### config.mk
export PLATFORM = ihp-sg13g2
export DESIGN_NAME = rr_packet_scheduler4_flat
export DESIGN_NICKNAME = d
export VERILOG_FILES = /design/src/rtl/rr_packet_scheduler4_if.sv /design/src/rtl/rr_packet_scheduler4.sv /design/src/flat_wrapper.sv
export SDC_FILE = /design/constraint.sdc
export NUM_CORES = 1
export LEC_CHECK = 0
export BUFFER_PORTS_ARGS = -buffer_cell sg13g2_buf_2
export CORE_MARGIN = 25
export CORE_UTILIZATION = 40
export DETAILED_ROUTE_END_ITERATION = 6
export GPL_ROUTABILITY_DRIVEN = 0
export SLEW_MARGIN = 40
export SYNTH_ARGS = -nofsm -noshare
export SYNTH_HDL_FRONTEND = slang
export SYNTH_SLANG_ARGS = --single-unit
### constraint.sdc
create_clock -name clock -period 1.5 [get_ports clock]
set_clock_uncertainty 0.2 [all_clocks]
set_input_delay 0.075 -clock clock [delete_from_list [all_inputs] [get_ports clock]]
set_output_delay 0.075 -clock clock [all_outputs]
set_load 0.02 [all_outputs]
### src/rtl/rr_packet_scheduler4_if.sv
// Request/beat inputs and grant outputs of the packet-granular round-robin
// scheduler, bundled so the egress stage and the requesters share one port.
interface rr_packet_scheduler4_if;
  logic       qArbitEnable;
  logic [3:0] qvRequest;
  logic       qBeatValid;
  logic       qBeatEop;
  logic [3:0] qvGrant;
  logic [1:0] qvGrantIndex;
  logic       qGrantValid;
  logic       qTimeout;

  modport master (
    output qArbitEnable, qvRequest, qBeatValid, qBeatEop,
    input  qvGrant, qvGrantIndex, qGrantValid, qTimeout
  );

  modport slave (
    input  qArbitEnable, qvRequest, qBeatValid, qBeatEop,
    output qvGrant, qvGrantIndex, qGrantValid, qTimeout
  );
endinterface

### src/rtl/rr_packet_scheduler4.sv
// Four-port round-robin scheduler that holds each grant for a whole packet,
// releases on EOP or beat-count timeout, and rotates priority past the winner.
module rr_packet_scheduler4 #(
  parameter int unsigned MAX_BEATS = 256
) (
  input  logic                  clock,
  input  logic                  reset,
  rr_packet_scheduler4_if.slave bus
);

  localparam int unsigned CNT_W = $clog2(MAX_BEATS + 1);
  localparam logic [CNT_W-1:0] LAST_BEAT = CNT_W'(MAX_BEATS - 1);

  typedef enum logic {
    ST_IDLE = 1'b0,
    ST_HOLD = 1'b1
  } state_t;

  state_t           r_state,   w_state_nxt;
  logic [3:0]       r_grant,   w_grant_nxt;
  logic [1:0]       r_idx,     w_idx_nxt;
  logic [1:0]       r_ptr,     w_ptr_nxt;
  logic [CNT_W-1:0] r_cnt,     w_cnt_nxt;
  logic             r_timeout, w_timeout_nxt;
  logic             r_valid;

  logic       w_pick_found;
  logic [1:0] w_pick_idx;

  // First requester at or after the start pointer; the lowest offset wins.
  always_comb begin
    w_pick_found = 1'b0;
    w_pick_idx   = r_ptr;
    for (int i = 3; i >= 0; i--) begin
      if (bus.qvRequest[r_ptr + 2'(i)]) begin
        w_pick_found = 1'b1;
        w_pick_idx   = r_ptr + 2'(i);
      end
    end
  end

  always_comb begin
    w_state_nxt   = r_state;
    w_grant_nxt   = r_grant;
    w_idx_nxt     = r_idx;
    w_ptr_nxt     = r_ptr;
    w_cnt_nxt     = r_cnt;
    w_timeout_nxt = 1'b0;
    case (r_state)
      ST_IDLE: begin
        w_grant_nxt = '0;
        if (bus.qArbitEnable && w_pick_found) begin
          w_grant_nxt = 4'(1) << w_pick_idx;
          w_idx_nxt   = w_pick_idx;
          w_cnt_nxt   = '0;
          w_state_nxt = ST_HOLD;
        end
      end
      ST_HOLD: begin
        // Grant is frozen; only beats move the packet toward release.
        if (bus.qBeatValid) begin
          if (bus.qBeatEop || (r_cnt == LAST_BEAT)) begin
            w_grant_nxt   = '0;
            w_ptr_nxt     = r_idx + 2'd1;
            w_cnt_nxt     = '0;
            w_timeout_nxt = !bus.qBeatEop;
            w_state_nxt   = ST_IDLE;
          end else begin
            w_cnt_nxt = r_cnt + CNT_W'(1);
          end
        end
      end
    endcase
  end

  always_ff @(posedge clock or posedge reset) begin
    if (reset) begin
      r_state   <= ST_IDLE;
      r_grant   <= '0;
      r_idx     <= '0;
      r_ptr     <= '0;
      r_cnt     <= '0;
      r_timeout <= 1'b0;
      r_valid   <= 1'b0;
    end else begin
      r_state   <= w_state_nxt;
      r_grant   <= w_grant_nxt;
      r_idx     <= w_idx_nxt;
      r_ptr     <= w_ptr_nxt;
      r_cnt     <= w_cnt_nxt;
      r_timeout <= w_timeout_nxt;
      r_valid   <= |w_grant_nxt;
    end
  end

  assign bus.qvGrant      = r_grant;
  assign bus.qvGrantIndex = r_idx;
  assign bus.qGrantValid  = r_valid;
  assign bus.qTimeout     = r_timeout;

endmodule

### src/flat_wrapper.sv
// flat-port wrapper written by rule: the top's interface ports become plain ports
module rr_packet_scheduler4_flat 
#(
  parameter int unsigned MAX_BEATS = 256
)
  (clock, reset, bus_qArbitEnable, bus_qvRequest, bus_qBeatValid, bus_qBeatEop, bus_qvGrant, bus_qvGrantIndex, bus_qGrantValid, bus_qTimeout);
  rr_packet_scheduler4_if bus_i ();
  input  logic clock;
  input  logic reset;
  input wire logic [$bits(bus_i.qArbitEnable)-1:0] bus_qArbitEnable;
  input wire logic [$bits(bus_i.qvRequest)-1:0] bus_qvRequest;
  input wire logic [$bits(bus_i.qBeatValid)-1:0] bus_qBeatValid;
  input wire logic [$bits(bus_i.qBeatEop)-1:0] bus_qBeatEop;
  output wire logic [$bits(bus_i.qvGrant)-1:0] bus_qvGrant;
  output wire logic [$bits(bus_i.qvGrantIndex)-1:0] bus_qvGrantIndex;
  output wire logic [$bits(bus_i.qGrantValid)-1:0] bus_qGrantValid;
  output wire logic [$bits(bus_i.qTimeout)-1:0] bus_qTimeout;
  assign bus_i.qArbitEnable = bus_qArbitEnable;
  assign bus_i.qvRequest = bus_qvRequest;
  assign bus_i.qBeatValid = bus_qBeatValid;
  assign bus_i.qBeatEop = bus_qBeatEop;
  assign bus_qvGrant = bus_i.qvGrant;
  assign bus_qvGrantIndex = bus_i.qvGrantIndex;
  assign bus_qGrantValid = bus_i.qGrantValid;
  assign bus_qTimeout = bus_i.qTimeout;
  rr_packet_scheduler4 #(.MAX_BEATS(MAX_BEATS)) u_core (.clock(clock), .reset(reset), .bus(bus_i));
endmodule
Word-level counts from Yosys, hierarchy flattened
Cells that the tools add are included.

Bits in registers: 20. Output and inout port bits: 8. Logic and storage cells: 59.

Add/sub/neg operators: 5. Magnitude comparators: 4. Equal/unequal tests: 3. Shifts and indexed selects: 1. Muxes and demuxes: 31. Bitwise logic cells: 1. Reductions and logical operators: 7.

Operators by type and width (count): 9-bit two-way mux (3); 9-bit case mux with 2 select lines (1); 1-bit two-way mux (14); 2-bit by 3-bit less-than comparator with 1-bit output (second input constant) (4); 4-bit two-way mux (3); 9-bit by 1-bit adder with 9-bit output (second input constant) (1); 9-bit by 8-bit equality test with 1-bit output (second input constant) (1); 1-bit binary-select mux with 2-bit select (4); 2-bit two-way mux (4); 4-bit case mux with 2 select lines (1); 2-bit by 1-bit adder with 2-bit output (second input constant) (2); 2-bit adder (second input constant) (2); 2-bit AND reduction (2); 4-bit OR reduction (1); 1-bit by 2-bit << shifter with 4-bit output (first input constant) (1); 3-bit AND reduction (1); 2-bit by 1-bit inequality test with 1-bit output (second input constant) (1); 2-bit inequality test (second input constant) (1); 1-bit case mux with 2 select lines (1); 1-bit logical AND (1); 1-bit zero test (1); 1-bit logical OR (1); 1-bit inverter (1).

Longest topological paths before layout
Gate-level depths: netlist (run 1).

Word-level depth: 11. Gate-level depth with buffers: 6. Mapped depth without buffers: 5.

Worst setup path before layout (run 1)
No wires, ideal clock.

Kind: register -> register. Start: reg u_core.r_state. End: reg u_core.r_cnt[3]. Setup time: 0.124 ns. Data arrival time: 0.818 ns. Required time: 1.176 ns. Slack: 0.359 ns. Stages on the path, launching flop included: 7. Clock period less this slack: 1.141 ns. Cells stage by stage: dfrbpq_1 > nand2b_2 > o21ai_1 > buf_4 > nand4_1 > xor2_1 > nor2_1.

Longest elaborated chain between the ends: 3.

Ends and longest elaborated chain: start: declaration (RTL line rr_packet_scheduler4.sv:19) `state_t r_state, w_state_nxt;`; start signal: assignment (RTL line rr_packet_scheduler4.sv:86) `r_state <= w_state_nxt;`; 1-bit inverter (no source line); 2-bit by 1-bit inequality test with 1-bit output (no source line); 2-bit AND reduction (no source line); end signal: assignment (RTL line rr_packet_scheduler4.sv:90) `r_cnt <= w_cnt_nxt;`; end: declaration (RTL line rr_packet_scheduler4.sv:23) `logic [CNT_W-1:0] r_cnt, w_cnt_nxt;`.

Several ways; a longest one is shown, not always the timed one. A chain may end at the register's enable or synchronous reset.

Worst setup path after layout (run 1)
Ends and elaborated chain as after synthesis.

==> results of run 1 <==
## cell families (layout without fill, tap and decap cells)
group | after synthesis | in the layout | synth area share
simple gates | 57 | 57 | 0.280
compound gates | 23 | 23 | 0.118
flops | 20 | 20 | 0.510
buf+inv | 8 | 35 | 0.0274
xor+xnor | 6 | 6 | 0.0454
mux | 2 | 2 | 0.0189
## metrics by stage
stage          cell area, um2   util  cells
2_1_floorplan            1920      -    116
3_3_place_gp             2090  0.473    136
3_5_place_dp             2090  0.473    136
4_1_cts                  2160  0.491    143
5_1_grt                  2160  0.491    143
6_report                 2160  0.491    143
## timing repair
action                    4_1_cts  5_1_grt
hold buffers                    2        0
hold endpoints to repair        6        0
setup buffers                   0        0
## registers in the layout, indices dropped and copies added, names as in the netlist
| register | flops |
|---|---|
| u_core.r_cnt | 9 |
| u_core.bus.qGrantValid | 1 |
| u_core.bus.qvGrant | 4 |
| u_core.bus.qvGrantIndex | 2 |
| u_core.bus.qTimeout | 1 |
| u_core.r_ptr | 2 |
| u_core.r_state | 1 |
## cell type report
cell class	instances	area, um2
Timing Repair Buffer	23	214
Fill cell	264	2250
Multi-Input combinational cell	88	887
Inverter	7	38.1
Clock buffer	5	45.4
Sequential cell	20	980
## layer usage
layer   GRT usage  vias up  part of all wire
Metal1          -      469                 -
Metal2     0.0936      405              0.56
Metal3     0.0521       14              0.43
Metal4          0        0            0.0094
Metal5          0        -                 0
## final timing paths
| path | startpoint | end | slack, ns |
|---|---|---|---|
| hold reg to reg | u_core.r_cnt[8] | u_core.r_cnt[8] | 0.10 |
| setup reg to reg | u_core.r_state | u_core.r_cnt[3] | 0.13 |
| max in group asynchronous | reset | u_core.bus.qvGrant[3] | 0.78 |
| min in group asynchronous | reset | u_core.r_cnt[5] | 0.04 |
| setup / recovery | u_core.r_state | u_core.r_cnt[3] | 0.13 |
| hold / removal | bus_qBeatValid | u_core.bus.qTimeout | 0.01 |
## placed cells by master, fill, tap and decap left out
cell / n
inv_1: 7
nand2b_2: 1
nor4_2: 1
a221oi_1: 1
a21o_1: 3
dlygate4sd3_1: 2
dfrbpq_1: 20
xor2_1: 3
a22oi_1: 1
nand2_1: 10
nand3_1: 3
buf_2: 21
and4_2: 1
buf_1: 5
nand4_1: 3
nand2b_1: 6
a21oi_1: 2
xnor2_1: 3
or2_2: 1
and2_1: 3
nor2_1: 12
nand3b_1: 4
nor4_1: 2
mux2_1: 2
or2_1: 4
nor2b_1: 4
and3_1: 1
and4_1: 1
o21ai_1: 16
## worst max-delay path, stage by stage (launching register included)
cell,delay [ns]
dfrbpq_1,0.23
nand2b_2,0.14
o21ai_1,0.30
nand4_1,0.20
xor2_1,0.13
nor2_1,0.06
## power by group through the flow
stage,clock (mW),sequential [mW],combinational (mW)
after global placement,0,0.995,0.345
after global routing,0.214,0.998,0.389
after floorplan,0,1.02,0.210
final,0.184,0.987,0.355
after CTS,0.189,0.987,0.359
after detailed placement,0,1.00,0.352
==> metrics.txt, run 1 <==
run status=complete, no violations; I/O pins=17; Vias/cell=6.21; Post-Syn Nets=125; Iter 0 DRT Violations=131; Max Freq=0.731 GHz; Pre-antenna DRT Iters=5; largest cells by area after synthesis=dfrbpq_1, o21ai_1, nor2_1, nand2_1, nand2b_1; Diodes inserted=0; largest net degree at the start of global routing=9; period utilization=0.912; Die Y=119 um; cell count after synthesis=116; final-report max-slew violation count=0; Clock Pin Slew Worst Setup and Hold Paths=0.06 ns; DPL Wire Length=2.61 mm; H-Tree Level Count=2; Metal4 wire length=32 um; post-route minimum period=1.37 ns; Core Area=0.00441 mm2; switching power=0.393 mW; Reg2Reg Depth=5; leakage=149 nW; P per Cell Area=705 mW/mm2; via count of the first global-routing pass=840; Initial Utilization=0.435; cell with the most instances after synthesis=dfrbpq_1; setup TNS=0 ns; post-cts sizing count=0; # Taps=0; Synth Flop Type=dfrbpq_1; layout cell share with drive strength beyond 1=0.175; Int Pwr=1.13 mW; CTS tree=built; crit path DAT=1.26 ns; DIE WIDTH=119 um; CP Capture Type=flop; worst-case vdd ir drop=2.82 mV; final net count=154; Via Count=888; post-route setup slack=0.131 ns; Metal3 wire length=1.46 mm; worst min-delay path category=in -> reg; CP startpoint kind=flop; max-cap check violation count=0; # DRC=0; wire length on Metal2=1.90 mm; first-pass GRT wire length=5.32 mm; critical path class=reg -> reg; max-fanout violation count=0; top cells by count, synth=dfrbpq_1, o21ai_1, nor2_1, nand2_1, inv_1; Mapped Area=0.00192 mm2; clock power share=0.121; area delta synth->final=12.8%; IO buf count=16; Distinct cells, synth=27; Overall Global Routing Usage=0.0352; Sw Ratio=0.257; cell accounting for the most synthesized area=dfrbpq_1; Wirelength per Cell=23.7 um; final setup fails=0; hold depth=4; Die Area=0.0142 mm2; initial antenna violation count=0; CP required=1.39 ns; flops & latches, synth=20; cts bufs inserted=5; Rel. slew slack=0.865; cell row count=17; setup repair after global routing missed its margin=no; sequential fraction of design power=0.647; Design Power=1.53 mW; Synth top area share=0.510; Post-DRT Antenna Nets=0; Hold WS=0.0102 ns; sequential area share after synthesis=0.510; Hold Vio Cnt, Final=0; Clock Sinks=20; pre-CTS setup slack=0.162 ns; average size of a mapped cell=16.5 um2; Skew-Pair Late Insertion Delay=0.21 ns; Ys Warns=1; Routed WL=3.39 mm; worst-path maximum fanout=8; total gr overflow=0; clk buf depth=2; worst slew pin tran=0.339 ns; clock root buffer=buf_2; combinational fraction of design power=0.233
Power figures use the tool's default switching activity.
==> run 2, diff against run 1 <==
PLACE_DENSITY = 0.62   (was unset)
==> run 2 against run 1 <==
Register-to-register slack worse by 0.04 ns. First-iteration DRC count shrank 70%. Via count shrank 3.8%. Sequential power is essentially flat. Setup slack worse by 0.038 ns. Die area stayed put. Non-clock buffer count decreased by 1. Fmax shrank 2.7%. Wire length is 5.8% lower. Sequential share of layout area increased by 0.15 points. Global-route usage down 0.17 points. Critical endpoint is now u_core.r_cnt[6]. Largest cell class unchanged.
==> metrics.txt, run 2 (synthesis results as in run 1) <==
cell row count=17; sequential fraction of design power=0.650; Iter 0 DRT Violations=39; postcts setup bufs=0; worst slew pin tran=0.346 ns; switching power=0.385 mW; design area=0.00216 mm2; first-pass GRT wire length=5.21 mm; Max Freq=0.711 GHz; worst-case vdd ir drop=3.81 mV; Overall Global Routing Usage=0.0335; Clock Sinks=20; IO buf count=16; fill count=268; clock root buffer=buf_2; Int Pwr=1.13 mW; crit path DAT=1.28 ns; area delta synth->final=12.4%; total gr overflow=0; initial antenna violation count=0; CP max-delay cell=o21ai_1; final net count=153; CP required=1.38 ns; Clock Pin Slew Worst Setup and Hold Paths=0.06 ns; Rel. slew slack=0.862; Largest Register=u_core.r_cnt; critical path class=reg -> reg; worst min-delay path category=in -> reg; max-fanout violation count=0; max-cap check violation count=0; Slowest Stage Delay on Critical Path=0.30 ns; Core Area=0.00441 mm2; clock power share=0.118; cts bufs inserted=5; post-route setup slack=0.0931 ns; I/O pins=17; Design Power=1.52 mW; layout cell share with drive strength beyond 1=0.176; # DRC=0; Hold WS=0.0185 ns; fin cells=142; # Taps=0; Post-DRT Antenna Nets=0; largest net degree at the start of global routing=9; CP Capture Type=flop; Pre-antenna DRT Iters=4; post-route minimum period=1.41 ns; Diodes inserted=0; worst-path maximum fanout=7; Vias/cell=6.01; Skew-Pair Late Insertion Delay=0.20 ns; Wirelength per Cell=22.5 um; P per Cell Area=703 mW/mm2; Die Y=119 um; final-report max-slew violation count=0; final setup fails=0; clk buf depth=2; DIE WIDTH=119 um; combinational fraction of design power=0.233; setup repair after global routing missed its margin=no; Via Count=854; Initial Utilization=0.435; DPL Wire Length=2.59 mm; Sw Ratio=0.254; Hold Vio Cnt, Final=0; H-Tree Level Count=2; crit path cell chain=nand2b_2 -> o21ai_1 -> buf_1 -> and4_1 -> a21o_1; placed cell count=135; leakage=149 nW; CTS tree=built; max reg flops=9; period utilization=0.938; Die Area=0.0142 mm2; Routed WL=3.19 mm; via count of the first global-routing pass=890; dpl cell area=0.00208 mm2; utilization after layout=0.489; commonest non-fill, non-tap cell in the layout=buf_2; setup TNS=0 ns; most frequent cells in the layout=buf_2, dfrbpq_1, o21ai_1; run status=complete, no violations; CP startpoint kind=flop; pre-CTS setup slack=0.139 ns
## run 2: changes by cell type in the layout (fill, tap and decap cells not counted)
| cell | before | now |
|---|---|---|
| buf_1 | 5 | 4 |
## run 2: power groups by stage
| stage | combinational, mW | clock (mW) | sequential, mW |
|---|---|---|---|
| after floorplan | 0.210 | 0 | 1.02 |
| after global placement | 0.345 | 0 | 0.994 |
| after detailed placement | 0.353 | 0 | 0.998 |
| after CTS | 0.361 | 0.182 | 0.987 |
| final | 0.353 | 0.178 | 0.986 |
| after global routing | 0.396 | 0.204 | 0.999 |
## run 2: path summary, 6_finish.rpt
kind                                 startpoint                    endpoint  slack (ns)  depth (start not counted)
worst max register to register   u_core.r_state             u_core.r_cnt[6]        0.09                          5
worst max-delay path             u_core.r_state             u_core.r_cnt[6]        0.09                          5
worst min-delay path             bus_qBeatValid       u_core.bus.qvGrant[1]        0.02                          4
min in group asynchronous                 reset       u_core.bus.qvGrant[2]        0.04                          2
max in group asynchronous                 reset  u_core.bus.qvGrantIndex[1]        0.77                          3
worst min register to register  u_core.r_cnt[8]             u_core.r_cnt[8]        0.10                          1
## run 2: layer usage
metal,track usage,wire length (um),up-vias
Metal1,-,-,469
Metal2,0.0787,1730,381
Metal3,0.0574,1450,4
Metal4,0,18,0
Metal5,0,0,-
## run 2: layout make-up
class                   count  area (um2)  share of cell area
clock buffers               5        45.4              0.0210
inverters                   7        38.1              0.0177
multi-input cells          88         887               0.411
flip-flops and latches     20         980               0.454
repair buffers             22         207              0.0959
## run 2: critical path: cells and delay by family, from the launching register on
kind,cells,cell delay [ns]
compound gates,2,0.37
simple gates,2,0.30
flops,1,0.23
buf+inv,1,0.18
## run 2: what timing repair did
action                                 CTS  global route
hold buffers                             2             0
endpoints found under the hold margin    5             0
resized for setup                        0             0
